**config.mk**
```make
export PLATFORM = ihp-sg13g2
export DESIGN_NAME = enco_16x4_reg
export DESIGN_NICKNAME = d
export VERILOG_FILES = /design/src/rtl/enco_pkg.sv /design/src/rtl/enco_prio16.sv /design/src/rtl/enco_16x4_reg.sv
export SDC_FILE = /design/constraint.sdc
export NUM_CORES = 1
export LEC_CHECK = 0
export ABC_AREA = 1
export BUFFER_PORTS_ARGS = -buffer_cell sg13g2_buf_2
export CORE_AREA = 22 22 85 88
export CTS_CLUSTER_SIZE = 6
export DETAILED_ROUTE_END_ITERATION = 8
export DIE_AREA = 0 0 107 110
export GPL_ROUTABILITY_DRIVEN = 0
export PLACE_DENSITY = 0.45
export SLEW_MARGIN = 10
export SYNTH_ARGS = -nofsm -noshare
export SYNTH_HDL_FRONTEND = slang
export SYNTH_HIERARCHICAL = 1
export SYNTH_SLANG_ARGS = --single-unit
```
**constraint.sdc**
```tcl
create_clock -name clk -period 1 [get_ports clk]
set_input_delay 0 -clock clk [delete_from_list [all_inputs] [get_ports clk]]
set_output_delay 0 -clock clk [all_outputs]
set_load 0.1 [all_outputs]
```
**src/rtl/enco_pkg.sv**
```systemverilog
// Shared constants and helpers for the 16-to-4 encoder and its matching decoder.
// Provides IN_N, CODE_W and the onehot_ok popcount check.
package enco_pkg;

  localparam int IN_N   = 16;
  localparam int CODE_W = 4;

  // True when at most one bit is set: clearing the lowest set bit leaves nothing.
  function automatic logic onehot_ok(input logic [IN_N-1:0] v);
    logic [IN_N-1:0] low_cleared;
    low_cleared = v & (v - 1'b1);
    return (low_cleared == '0);
  endfunction

endpackage

```
**src/rtl/enco_prio16.sv**
```systemverilog
// Combinational 16-bit highest-index priority encoder.
// Built as a binary halving tree: each code bit picks the upper or lower half.
module enco_prio16
  import enco_pkg::*;
(
  input  logic [IN_N-1:0]   vec,
  output logic [CODE_W-1:0] code,
  output logic              any_hi
);

  logic [7:0] half8;
  logic [3:0] half4;
  logic [1:0] half2;

  always_comb begin
    code    = '0;
    code[3] = |vec[15:8];
    half8   = code[3] ? vec[15:8] : vec[7:0];
    code[2] = |half8[7:4];
    half4   = code[2] ? half8[7:4] : half8[3:0];
    code[1] = |half4[3:2];
    half2   = code[1] ? half4[3:2] : half4[1:0];
    code[0] = half2[1];
    any_hi  = |vec;
  end

endmodule

```
**src/rtl/enco_16x4_reg.sv**
```systemverilog
// Registered 16-to-4 encoder, one cycle latency, highest index wins.
// Define ENCO_ONEHOT_CHECK_EN to register a multi-hot flag on err.
module enco_16x4_reg
  import enco_pkg::*;
#(
  parameter logic [CODE_W-1:0] RESET_CODE = 4'd0
) (
  input  logic clk,
  input  logic rst,
  input  logic x0,
  input  logic x1,
  input  logic x2,
  input  logic x3,
  input  logic x4,
  input  logic x5,
  input  logic x6,
  input  logic x7,
  input  logic x8,
  input  logic x9,
  input  logic x10,
  input  logic x11,
  input  logic x12,
  input  logic x13,
  input  logic x14,
  input  logic x15,
  output logic s3,
  output logic s2,
  output logic s1,
  output logic s0,
  output logic valid,
  output logic err
);

  logic [IN_N-1:0]   req_vec;
  logic [CODE_W-1:0] prio_code;
  logic              prio_any;

  logic [CODE_W-1:0] code_d, code_q;
  logic              valid_d, valid_q;

  assign req_vec = {x15, x14, x13, x12,
                    x11, x10, x9,  x8,
                    x7,  x6,  x5,  x4,
                    x3,  x2,  x1,  x0};

  enco_prio16 u_prio (
    .vec    (req_vec),
    .code   (prio_code),
    .any_hi (prio_any)
  );

  always_comb begin
    code_d  = RESET_CODE;
    valid_d = 1'b0;
    if (rst) begin
      code_d  = RESET_CODE;
      valid_d = 1'b0;
    end else if (prio_any) begin
      code_d  = prio_code;
      valid_d = 1'b1;
    end
  end

  always_ff @(posedge clk) begin
    code_q  <= code_d;
    valid_q <= valid_d;
  end

  assign {s3, s2, s1, s0} = code_q;
  assign valid            = valid_q;

`ifdef ENCO_ONEHOT_CHECK_EN
  logic err_d, err_q;

  always_comb begin
    err_d = 1'b0;
    if (!rst) err_d = ~onehot_ok(req_vec);
  end

  always_ff @(posedge clk) begin
    err_q <= err_d;
  end

  assign err = err_q;
`else
  assign err = 1'b0;
`endif

endmodule

```
Word-level counts from Yosys, hierarchy flattened
Index checks and enable logic that the tools add are counted.
{"block": "totals", "word_cells": 12, "out_inout_bits": 6, "ff_bits": 5}
{"block": "classes", "reduce_logical": 5, "bitwise": 1, "n_mux": 4}
{"cell": "16-bit OR reduction", "count": 1}
{"cell": "8-bit two-way mux", "count": 1}
{"cell": "8-bit OR reduction", "count": 1}
{"cell": "4-bit two-way mux", "count": 1}
{"cell": "2-bit OR reduction", "count": 2}
{"cell": "4-bit OR reduction", "count": 1}
{"cell": "2-bit two-way mux", "count": 1}
{"cell": "1-bit two-way mux", "count": 1}
{"cell": "1-bit inverter", "count": 1}

Longest topological paths before layout
Gate-level depths: netlist of the first run.
{"block": "depth", "depth_word": 6, "depth_mapped": 11, "ltp_nobuf": 11}

Cells and area by module
The synthesis of the first run kept the hierarchy.
{"module": "enco_prio16", "seq_area_each_um2": 0.0, "cells_each": 34, "instances": 1, "area_per_inst_um2": 335.7}
{"module": "enco_16x4_reg", "seq_area_each_um2": 244.9, "cells_each": 15, "instances": 1, "area_per_inst_um2": 330.2}

Least setup slack after synthesis of the first run
No wires, ideal clock.
{"block": "synth_timing", "kind": "input port to flip-flop", "startpoint": "in x10", "endpoint": "reg code_q[1]", "path_slack_ps": 200, "setup_time_ps": 122, "t_arrival_ps": 678, "path_buffers": 0, "stages": 9, "path_cell_list": "nor2_2 -> nand2_2 -> nor2_2 -> nand2_1 -> nand2b_1 -> nand4_1 -> and2_1 -> nand2_1 -> nor2b_1"}
{"block": "synth_between", "elab_chain_len": 5}
{"element": "from (decl)", "line_no": "enco_16x4_reg.sv:20", "rtl": "input logic x10,"}
{"element": "8-bit OR reduction", "line_no": "enco_prio16.sv:17", "rtl": "code[3] = |vec[15:8];"}
{"element": "8-bit two-way mux *", "line_no": "enco_prio16.sv:18", "rtl": "half8 = code[3] ? vec[15:8] : vec[7:0];"}
{"element": "4-bit OR reduction", "line_no": "enco_prio16.sv:19", "rtl": "code[2] = |half8[7:4];"}
{"element": "4-bit two-way mux *", "line_no": "enco_prio16.sv:20", "rtl": "half4 = code[2] ? half8[7:4] : half8[3:0];"}
{"element": "2-bit OR reduction *", "line_no": "enco_prio16.sv:21", "rtl": "code[1] = |half4[3:2];"}
{"element": "net prio_code[1]", "line_no": "enco_16x4_reg.sv:35", "rtl": "logic [CODE_W-1:0] prio_code;"}
{"element": "to (signal assigned)", "line_no": "enco_16x4_reg.sv:65", "rtl": "code_q <= code_d;"}
{"element": "to (decl)", "line_no": "enco_16x4_reg.sv:38", "rtl": "logic [CODE_W-1:0] code_d, code_q;"}
The timed path passes the listed nets; every way through them passes the cells marked *.
A chain may end at the register's enable or synchronous reset.

Final worst setup path of the first run
Ends and elaborated chain as after synthesis.

==> results of run 1 <==
[Yosys cell counts]
master    n  area share
and2_1    1       0.014
nor2b_2   1       0.019
nand2_1   5       0.054
nand2_2   6       0.098
nand3_1   3       0.041
tielo     1       0.011
a21oi_1   1       0.014
a21o_1    2       0.038
nor2_2    6       0.098
dfrbpq_1  5        0.37
tiehi     1       0.011
inv_1     4       0.033
nor4_1    2       0.033
a21oi_2   2       0.044
inv_4     1       0.016
buf_1     1       0.011
nor2b_1   4       0.054
nand2b_1  2       0.027
nand4_1   1       0.016
[area by class of cell]
| cell class | instances | area (um^2) | share of cell area |
|---|---|---|---|
| clock buffer | 3 | 27.2 | 0.0294 |
| timing repair buffer | 23 | 207 | 0.223 |
| multi-input combinational | 36 | 367 | 0.395 |
| tie | 6 | 43.5 | 0.0470 |
| inverter | 5 | 32.7 | 0.0352 |
| sequential | 5 | 245 | 0.264 |
| clock inverter | 1 | 5.44 | 0.00587 |
[metrics by stage]
| stage | hold WS, ns | instances |
|---|---|---|
| after floorplan | 0.115 | 53 |
| after global placement | 0.201 | 75 |
| after detailed placement | 0.204 | 75 |
| after CTS | 0.0515 | 79 |
| after global routing | 0.0620 | 79 |
| final | 0.0529 | 79 |
[where the power goes]
part	switching, W	total [W]	internal, W
clock	0.0000491	0.000111	0.0000617
combinational	0.0000824	0.000122	0.0000394
sequential	0.00000166	0.000279	0.000278
total	0.000133	0.000512	0.000379
[final timing paths]
kind,endpoint,from,cells after the start
max,code_q[1],x10,10
min,valid,rst,4
[layer usage]
layer / part of all wire / GRT usage
Metal5: 0 / 0
Metal4: 0 / 0
Metal3: 0.42 / 0.0322
Metal2: 0.58 / 0.0568
[logic make-up (layout without fill, tap and decap cells)]
| family | Yosys count | in the layout | share of synthesized area |
|---|---|---|---|
| and+or+nand+nor | 31 | 31 | 0.455 |
| AOI/OAI and AO/OA | 5 | 5 | 0.0954 |
| other | 2 | 6 | 0.0218 |
| buffers and inverters | 6 | 32 | 0.0599 |
| DFF | 5 | 5 | 0.368 |
[registers in the layout (all words and copies together), names as in the netlist]
signal	count
code_q	4
valid	1
==> metrics, run 1 <==
outcome finished, final reports clean; DRT Pass-1 Iters 2; die span in x 107 um; final WL ~1.6 mm; cell family with the largest share of critical-path delay simple AND/OR/NAND/NOR gates; max-fanout violation count 0; Post-Syn Area per Cell 13.6 um^2; CTS Hold Buffers Added 0; first-pass GRT wire length 2.64 mm; initial antenna violation count 0; CP max-delay cell nor2_2; ANT cells 0; PD cells 552 nW/um^2; Num CTS Buffers 3; CTS max path bufs 2; clock root buffer master buf_2; post-synthesis cell type count 19; Tmin final 0.830 ns; Power, Total 0.000512 W; most common cell after layout, fill and taps aside buf_2; DR WL Metal3 696 um; post-DP HPWL 1.51 mm; final setup margin 0.170 ns; num ports 24; synth warn 4; Leak 196 nW; Final #Nets 98; I/O Buffers 22; mapped cell area 666 um^2; Seq/Total Area, Yosys 0.368; clock sink count 5; via count of the first global-routing pass 401; Clock transition at path regs 0.04 ns; Std-Cell Rows 17; die area 11800 um^2; Initial Utilization 0.165; most frequent cells in the layout buf_2 (25), nand2_2 (6), nor2_2 (6); area delta synth->final 39.2%; Metal4 WL 0 um; largest net degree at the start of global routing 9; unrepaired setup endpoints after global routing no; DRC viols 0; vias 333; Hold Path Class input port to flip-flop; Final Util 0.229; grt total ovfl 0; fill count 307; via/cell ratio 4.22; Slew @ Worst Pin 0.221 ns; CP Class input port to flip-flop; synthesis-stage register bit count 5; number of tap instances 0; fin area 927 um^2; chip height 110 um; critical path startpoint category input port; Peak Freq approximately 1200 MHz; CTS tree built; Setup TNS 0 ns; Post-CTS Setup Inserts 0; Global Route Usage Sum 0.0216; Cells after Synth 49; Iteration-0 DRC Markers 4; worst-path maximum fanout 8; worst-path cell chain buf_2, nor2_2, nand2_2, nor2_2, nand2_1, nand2b_1, nand4_1, and2_1, nand2_1, nor2b_1; Final period util 0.830; max_slew headroom 0.912; final hold violation count 0; dpl cell area between 800 and 900 um^2; Final setup viols 0; critical path arrival 0.85 ns; Worst Path Required 1.02 ns; Setup crit end kind flip-flop; CTS H-tree lvls 1; Slew Viols, Final 0; post-detailed-route wirelength per cell 20.7 um; Post-Place Setup Slack 0.0361 ns; Post-DRT Antenna Nets 0; slowest cell delay on critical path around 0.15 ns; VDD IR max 659 uV; max_cap viols 0; Resize count post-CTS 0; CP Buf/Inv Count 1; core region area 4040 um^2; Metal2 Wirelength roughly 940 um; layout cell share with drive strength beyond 1 0.519
(Power assumes the default switching activity.)
==> run 2: changes to the inputs <==
clock period = 0.8 ns   (was 1 ns; I/O delays follow)
==> metrics, run 2 (synthesis gave the netlist of run 1 again) <==
outcome finished, final reports clean; via/cell ratio 4.34; initial antenna violation count 0; max FFs per register 4; Global Route Usage Sum 0.0217; stages on the worst setup path 11; number of tap instances 0; CTS Hold Buffers Added 0; max_cap viols 0; Slew Viols, Final 0; Slew @ Worst Pin 0.215 ns; multi-input combinational cell area roughly 370 um^2; Post-DRT Antenna Nets 0; post-detailed-route wirelength per cell 18.5 um; CTS tree built; slowest cell delay on critical path about 0.13 ns; PD cells 573 nW/um^2; DRC viols 0; Num CTS Buffers 3; cell family with the largest share of critical-path delay simple AND/OR/NAND/NOR gates; via count of the first global-routing pass 448; Metal4 WL 5 um; highest metal used Metal4; num ports 24; unrepaired setup endpoints after global routing yes; Final period util 0.964; Initial Utilization 0.165; CTS max path bufs 2; Std-Cell Rows 17; Worst Path Required 0.82 ns; DRT Pass-1 Iters 4; clock root buffer master buf_2; post-DP HPWL between 1 and 1.5 mm; final WL 1.69 mm; final hold violation count 0; dpl cell area 967 um^2; clock sink count 5; CP Class input port to flip-flop; chip height around 110 um; CP max-delay cell nand4_1; grt total ovfl 0; Metal2 Wirelength 918 um; most common cell after layout, fill and taps aside buf_2; Setup crit end kind flip-flop; Tmin final 0.771 ns; vias 395; Largest Register code_q; Peak Freq ~1300 MHz; first-pass GRT wire length 2.70 mm; largest net degree at the start of global routing 8; Fin Hold WS 0.0535 ns; Int Power approximately 0.00052 W; fin area between 1000 and 1500 um^2; clock power share 0.202; Final setup viols 0; VDD IR max between 1000 and 1500 uV; I/O Buffers 22; P_sw roughly 0.00017 W; CTS H-tree lvls 1; final setup margin 0.0287 ns; critical path startpoint category input port; sequential share of power 0.505; Clock transition at path regs 0.04 ns; DR WL Metal3 764 um; register cell area after layout 245 um^2; Iteration-0 DRC Markers 29; CP Buf/Inv Count 2; worst-path cell chain buf_16, nor2_2, nand2_2, nor2_2, buf_1, nand2_1, nand2b_1, nand4_1, and2_1, nand2_1, nor2b_1; ANT cells 0; fill count 291; core region area 4040 um^2; Post-Place Setup Slack -0.157 ns; area delta synth->final 80.9%; Leak 184 nW; switching share of power 0.245; max_slew headroom 0.914; Hold Path Class input port to flip-flop; die span in x ~110 um; die area 11800 um^2; hold depth 4; max-fanout violation count 0; critical path arrival 0.79 ns; Final #Nets 110; most frequent cells in the layout buf_2 (18), buf_1 (12), nand2_2 (7), nor2_2 (6); worst-path maximum fanout 4; layout cell share with drive strength beyond 1 0.484; Comb pwr share 0.292
-- run 2: changes by cell type in the layout (fill, tap and decap cells not counted), sizes merged --
cell / before / now
buf: 26 / 38
-- run 2: layout make-up --
class,count,share of cell area
Clock buffer,3,0.0226
Clock inverter,1,0.00452
Inverter,5,0.0271
Multi-Input combinational cell,36,0.310
Sequential cell,5,0.203
Tie cell,6,0.0361
Timing Repair Buffer,35,0.396
-- run 2: per-layer routing --
metal / GRT usage / vias to the layer above
Metal1: - / 236
Metal2: 0.0547 / 157
Metal3: 0.0341 / 2
Metal4: 0 / 0
Metal5: 0 / -
-- run 2: power groups by stage --
stage	clock, W	sequential (W)	combinational (W)
floorplan	0	0.000403	0.0000487
global placement	0	0.000352	0.000160
detailed placement	0	0.000352	0.000161
CTS	0.000144	0.000349	0.000161
global route	0.000154	0.000349	0.000217
finish	0.000140	0.000349	0.000202
-- run 2: path summary, 6_finish.rpt --
| kind | from | endpoint | slack (ns) |
|---|---|---|---|
| hold / removal | rst | valid | 0.05 |
| setup / recovery | x9 | code_q[1] | 0.03 |
-- run 2: through the flow --
step | util | std cells | power, W | TNS (ns)
final | 0.298 | 91 | 0.000690 | 0
after global routing | 0.298 | 91 | 0.000720 | -0.154
after CTS | 0.246 | 88 | 0.000654 | 0
after detailed placement | 0.239 | 85 | 0.000513 | -0.381
after global placement | 0.239 | 85 | 0.000512 | -0.356
after floorplan | - | 53 | 0.000452 | 0
-- run 2: timing repair --
action                                 CTS  global route
setup buffers                            0             3
endpoints found under the hold margin    0             0
resized for setup                        0            13
setup endpoints to repair                1             3
pin swaps                                1            10
==> run 3: changes to the inputs <==
ABC_AREA = not set   (was 1)
PLACE_DENSITY = 0.46   (was 0.45)
==> metrics, run 3 <==
synth warn 4; CP Buf/Inv Count 1; Slew Viols, Final 0; fin area approximately 1100 um^2; Post-Syn Area per Cell 13.9 um^2; critical path arrival 0.76 ns; Largest Register code_q; Clock transition at path regs around 0.040 ns; dpl cell area 1010 um^2; Post-CTS Setup Inserts 0; outcome finished, final reports clean; I/O Buffers 22; top_reg_cell synth dfrbpq_1; unrepaired setup endpoints after global routing no; worst-path cell chain buf_2, or3_1, nor4_2, a221oi_1, or4_1, and2_1; HP Start x0; fill count 304; cell family with the largest share of critical-path delay simple AND/OR/NAND/NOR gates; register cell area after layout 245 um^2; clock root buffer master buf_2; Post-DRT Antenna Nets 0; Seq/Total Area, Yosys 0.360; Setup crit end kind flip-flop; DRT Pass-1 Iters 4; Std-Cell Rows 17; largest net degree at the start of global routing 6; die span in x roughly 110 um; post-DP HPWL 1.74 mm; initial antenna violation count 0; chip height approximately 110 um; CTS H-tree lvls 1; top-count cell post-synth dfrbpq_1; Initial Utilization 0.168; Num CTS Buffers 3; hold depth 4; Min-Delay Endpoint valid; via/cell ratio 4.82; top cells by count, synth dfrbpq_1 (5), and2_1 (4), inv_1 (4), nor2_1 (4), nor3_1 (4); core region area between 4000 and 5000 um^2; multi-input combinational cell area between 400 and 500 um^2; layout cell share with drive strength beyond 1 0.333; mapped cell area 680 um^2; Power, Total 0.000661 W; worst-path maximum fanout 3; num ports 24; slowest cell delay on critical path 0.20 ns; Leak 185 nW; max_slew headroom 0.914; Final setup viols 0; final WL roughly 1.9 mm; most common cell after layout, fill and taps aside buf_2; first-pass GRT wire length around 3.0 mm; Slew @ Worst Pin ~0.22 ns; Worst Path Required 0.83 ns; Synth top area share 0.360; CTS max path bufs 2; Hold Path Class input port to flip-flop; max-fanout violation count 0; most frequent cells in the layout buf_2 (27), buf_1 (12), inv_1 (5), dfrbpq_1 (5), tiehi (5); Setup TNS 0 ns; post-detailed-route wirelength per cell 20.5 um; Cells after Synth 49; leading area contributor after synthesis dfrbpq_1; clock sink count 5; die area 11800 um^2; synthesis-stage register bit count 5; ANT cells 0; max_cap viols 0; Peak Freq 1360 MHz; Global Route Usage Sum 0.0239; vias 448; CP Class input port to flip-flop; Tmin final around 0.73 ns; PD cells 620 nW/um^2; final hold violation count 0; Final period util 0.917; Iteration-0 DRC Markers 55; DRC viols 0; Fin Hold WS about 0.19 ns; CP max-delay cell or4_1; via count of the first global-routing pass 504; Final #Nets 112; CTS tree built; VDD IR max ~800 uV; number of tap instances 0; top cells by area, synth dfrbpq_1 (36%), or3_1 (5.6%), and2_1 (5.3%); grt total ovfl 0; max FFs per register 4; post-synthesis cell type count 25; critical path startpoint category input port; area delta synth->final 56.8%
[run 3: changes by cell type after synthesis, sizes merged, moves of 2 or more]
cell / delta
nand2: -11
nor3: +4
or3: +4
and2: +3
a21o: -2
a21oi: -2
a221oi: +2
nand3: -2
nor2: -2
nor2b: -2
o21ai: +2
[run 3: repair_timing]
action                                 in CTS  in global routing
gates resized for setup                     0                  1
endpoints found under the hold margin       1                  0
hold buffers                                1                  0
setup endpoints to repair                   0                  2
[run 3: how the worst max path moves through the flow]
stage	start	to	slack, ns	cells after the start
after floorplan	x9	code_q[0]	0.002	5
after global placement	x9	code_q[0]	-0.11	6
after detailed placement	x9	code_q[0]	-0.12	6
after CTS	x9	code_q[0]	0.02	6
after global routing	x9	code_q[0]	0.01	6
final	x9	code_q[0]	0.07	6
[run 3: cell families after synthesis]
| logic type | count (synthesis) | share of synthesized area |
|---|---|---|
| other | 2 | 0.0213 |
| flip-flops | 5 | 0.360 |
| AO/OA/AOI/OAI | 6 | 0.0986 |
| buffers and inverters | 5 | 0.0427 |
| AND/OR/NAND/NOR | 31 | 0.477 |
[run 3: power breakdown]
group	switching (W)	total [W]	internal [W]
registers	0.00000188	0.000350	0.000348
clock network	0.0000596	0.000137	0.0000771
logic	0.000111	0.000175	0.0000634
total	0.000173	0.000661	0.000488
[run 3: final cells by class]
type,count,area share
Inverter,4,0.0204
Tie cell,6,0.0408
Timing Repair Buffer,37,0.301
Clock buffer,3,0.0255
Multi-Input combinational cell,37,0.378
Clock inverter,1,0.00510
Sequential cell,5,0.230
[run 3: metal layers]
metal / routed length, um / share of wire / vias up / GRT usage
Metal1: - / - / 259 / -
Metal2: 1010 / 0.53 / 182 / 0.0609
Metal3: 846 / 0.44 / 7 / 0.0373
Metal4: 54 / 0.028 / 0 / 0
Metal5: 0 / 0 / - / 0
[run 3: metrics by stage]
step                      setup slack [ns]  utilization  instances
final                               0.0660        0.264         93
after global routing                0.0121        0.264         93
after CTS                           0.0210        0.261         93
after detailed placement            -0.122        0.249         88
after global placement              -0.109        0.249         88
after floorplan                    0.00237            -         53
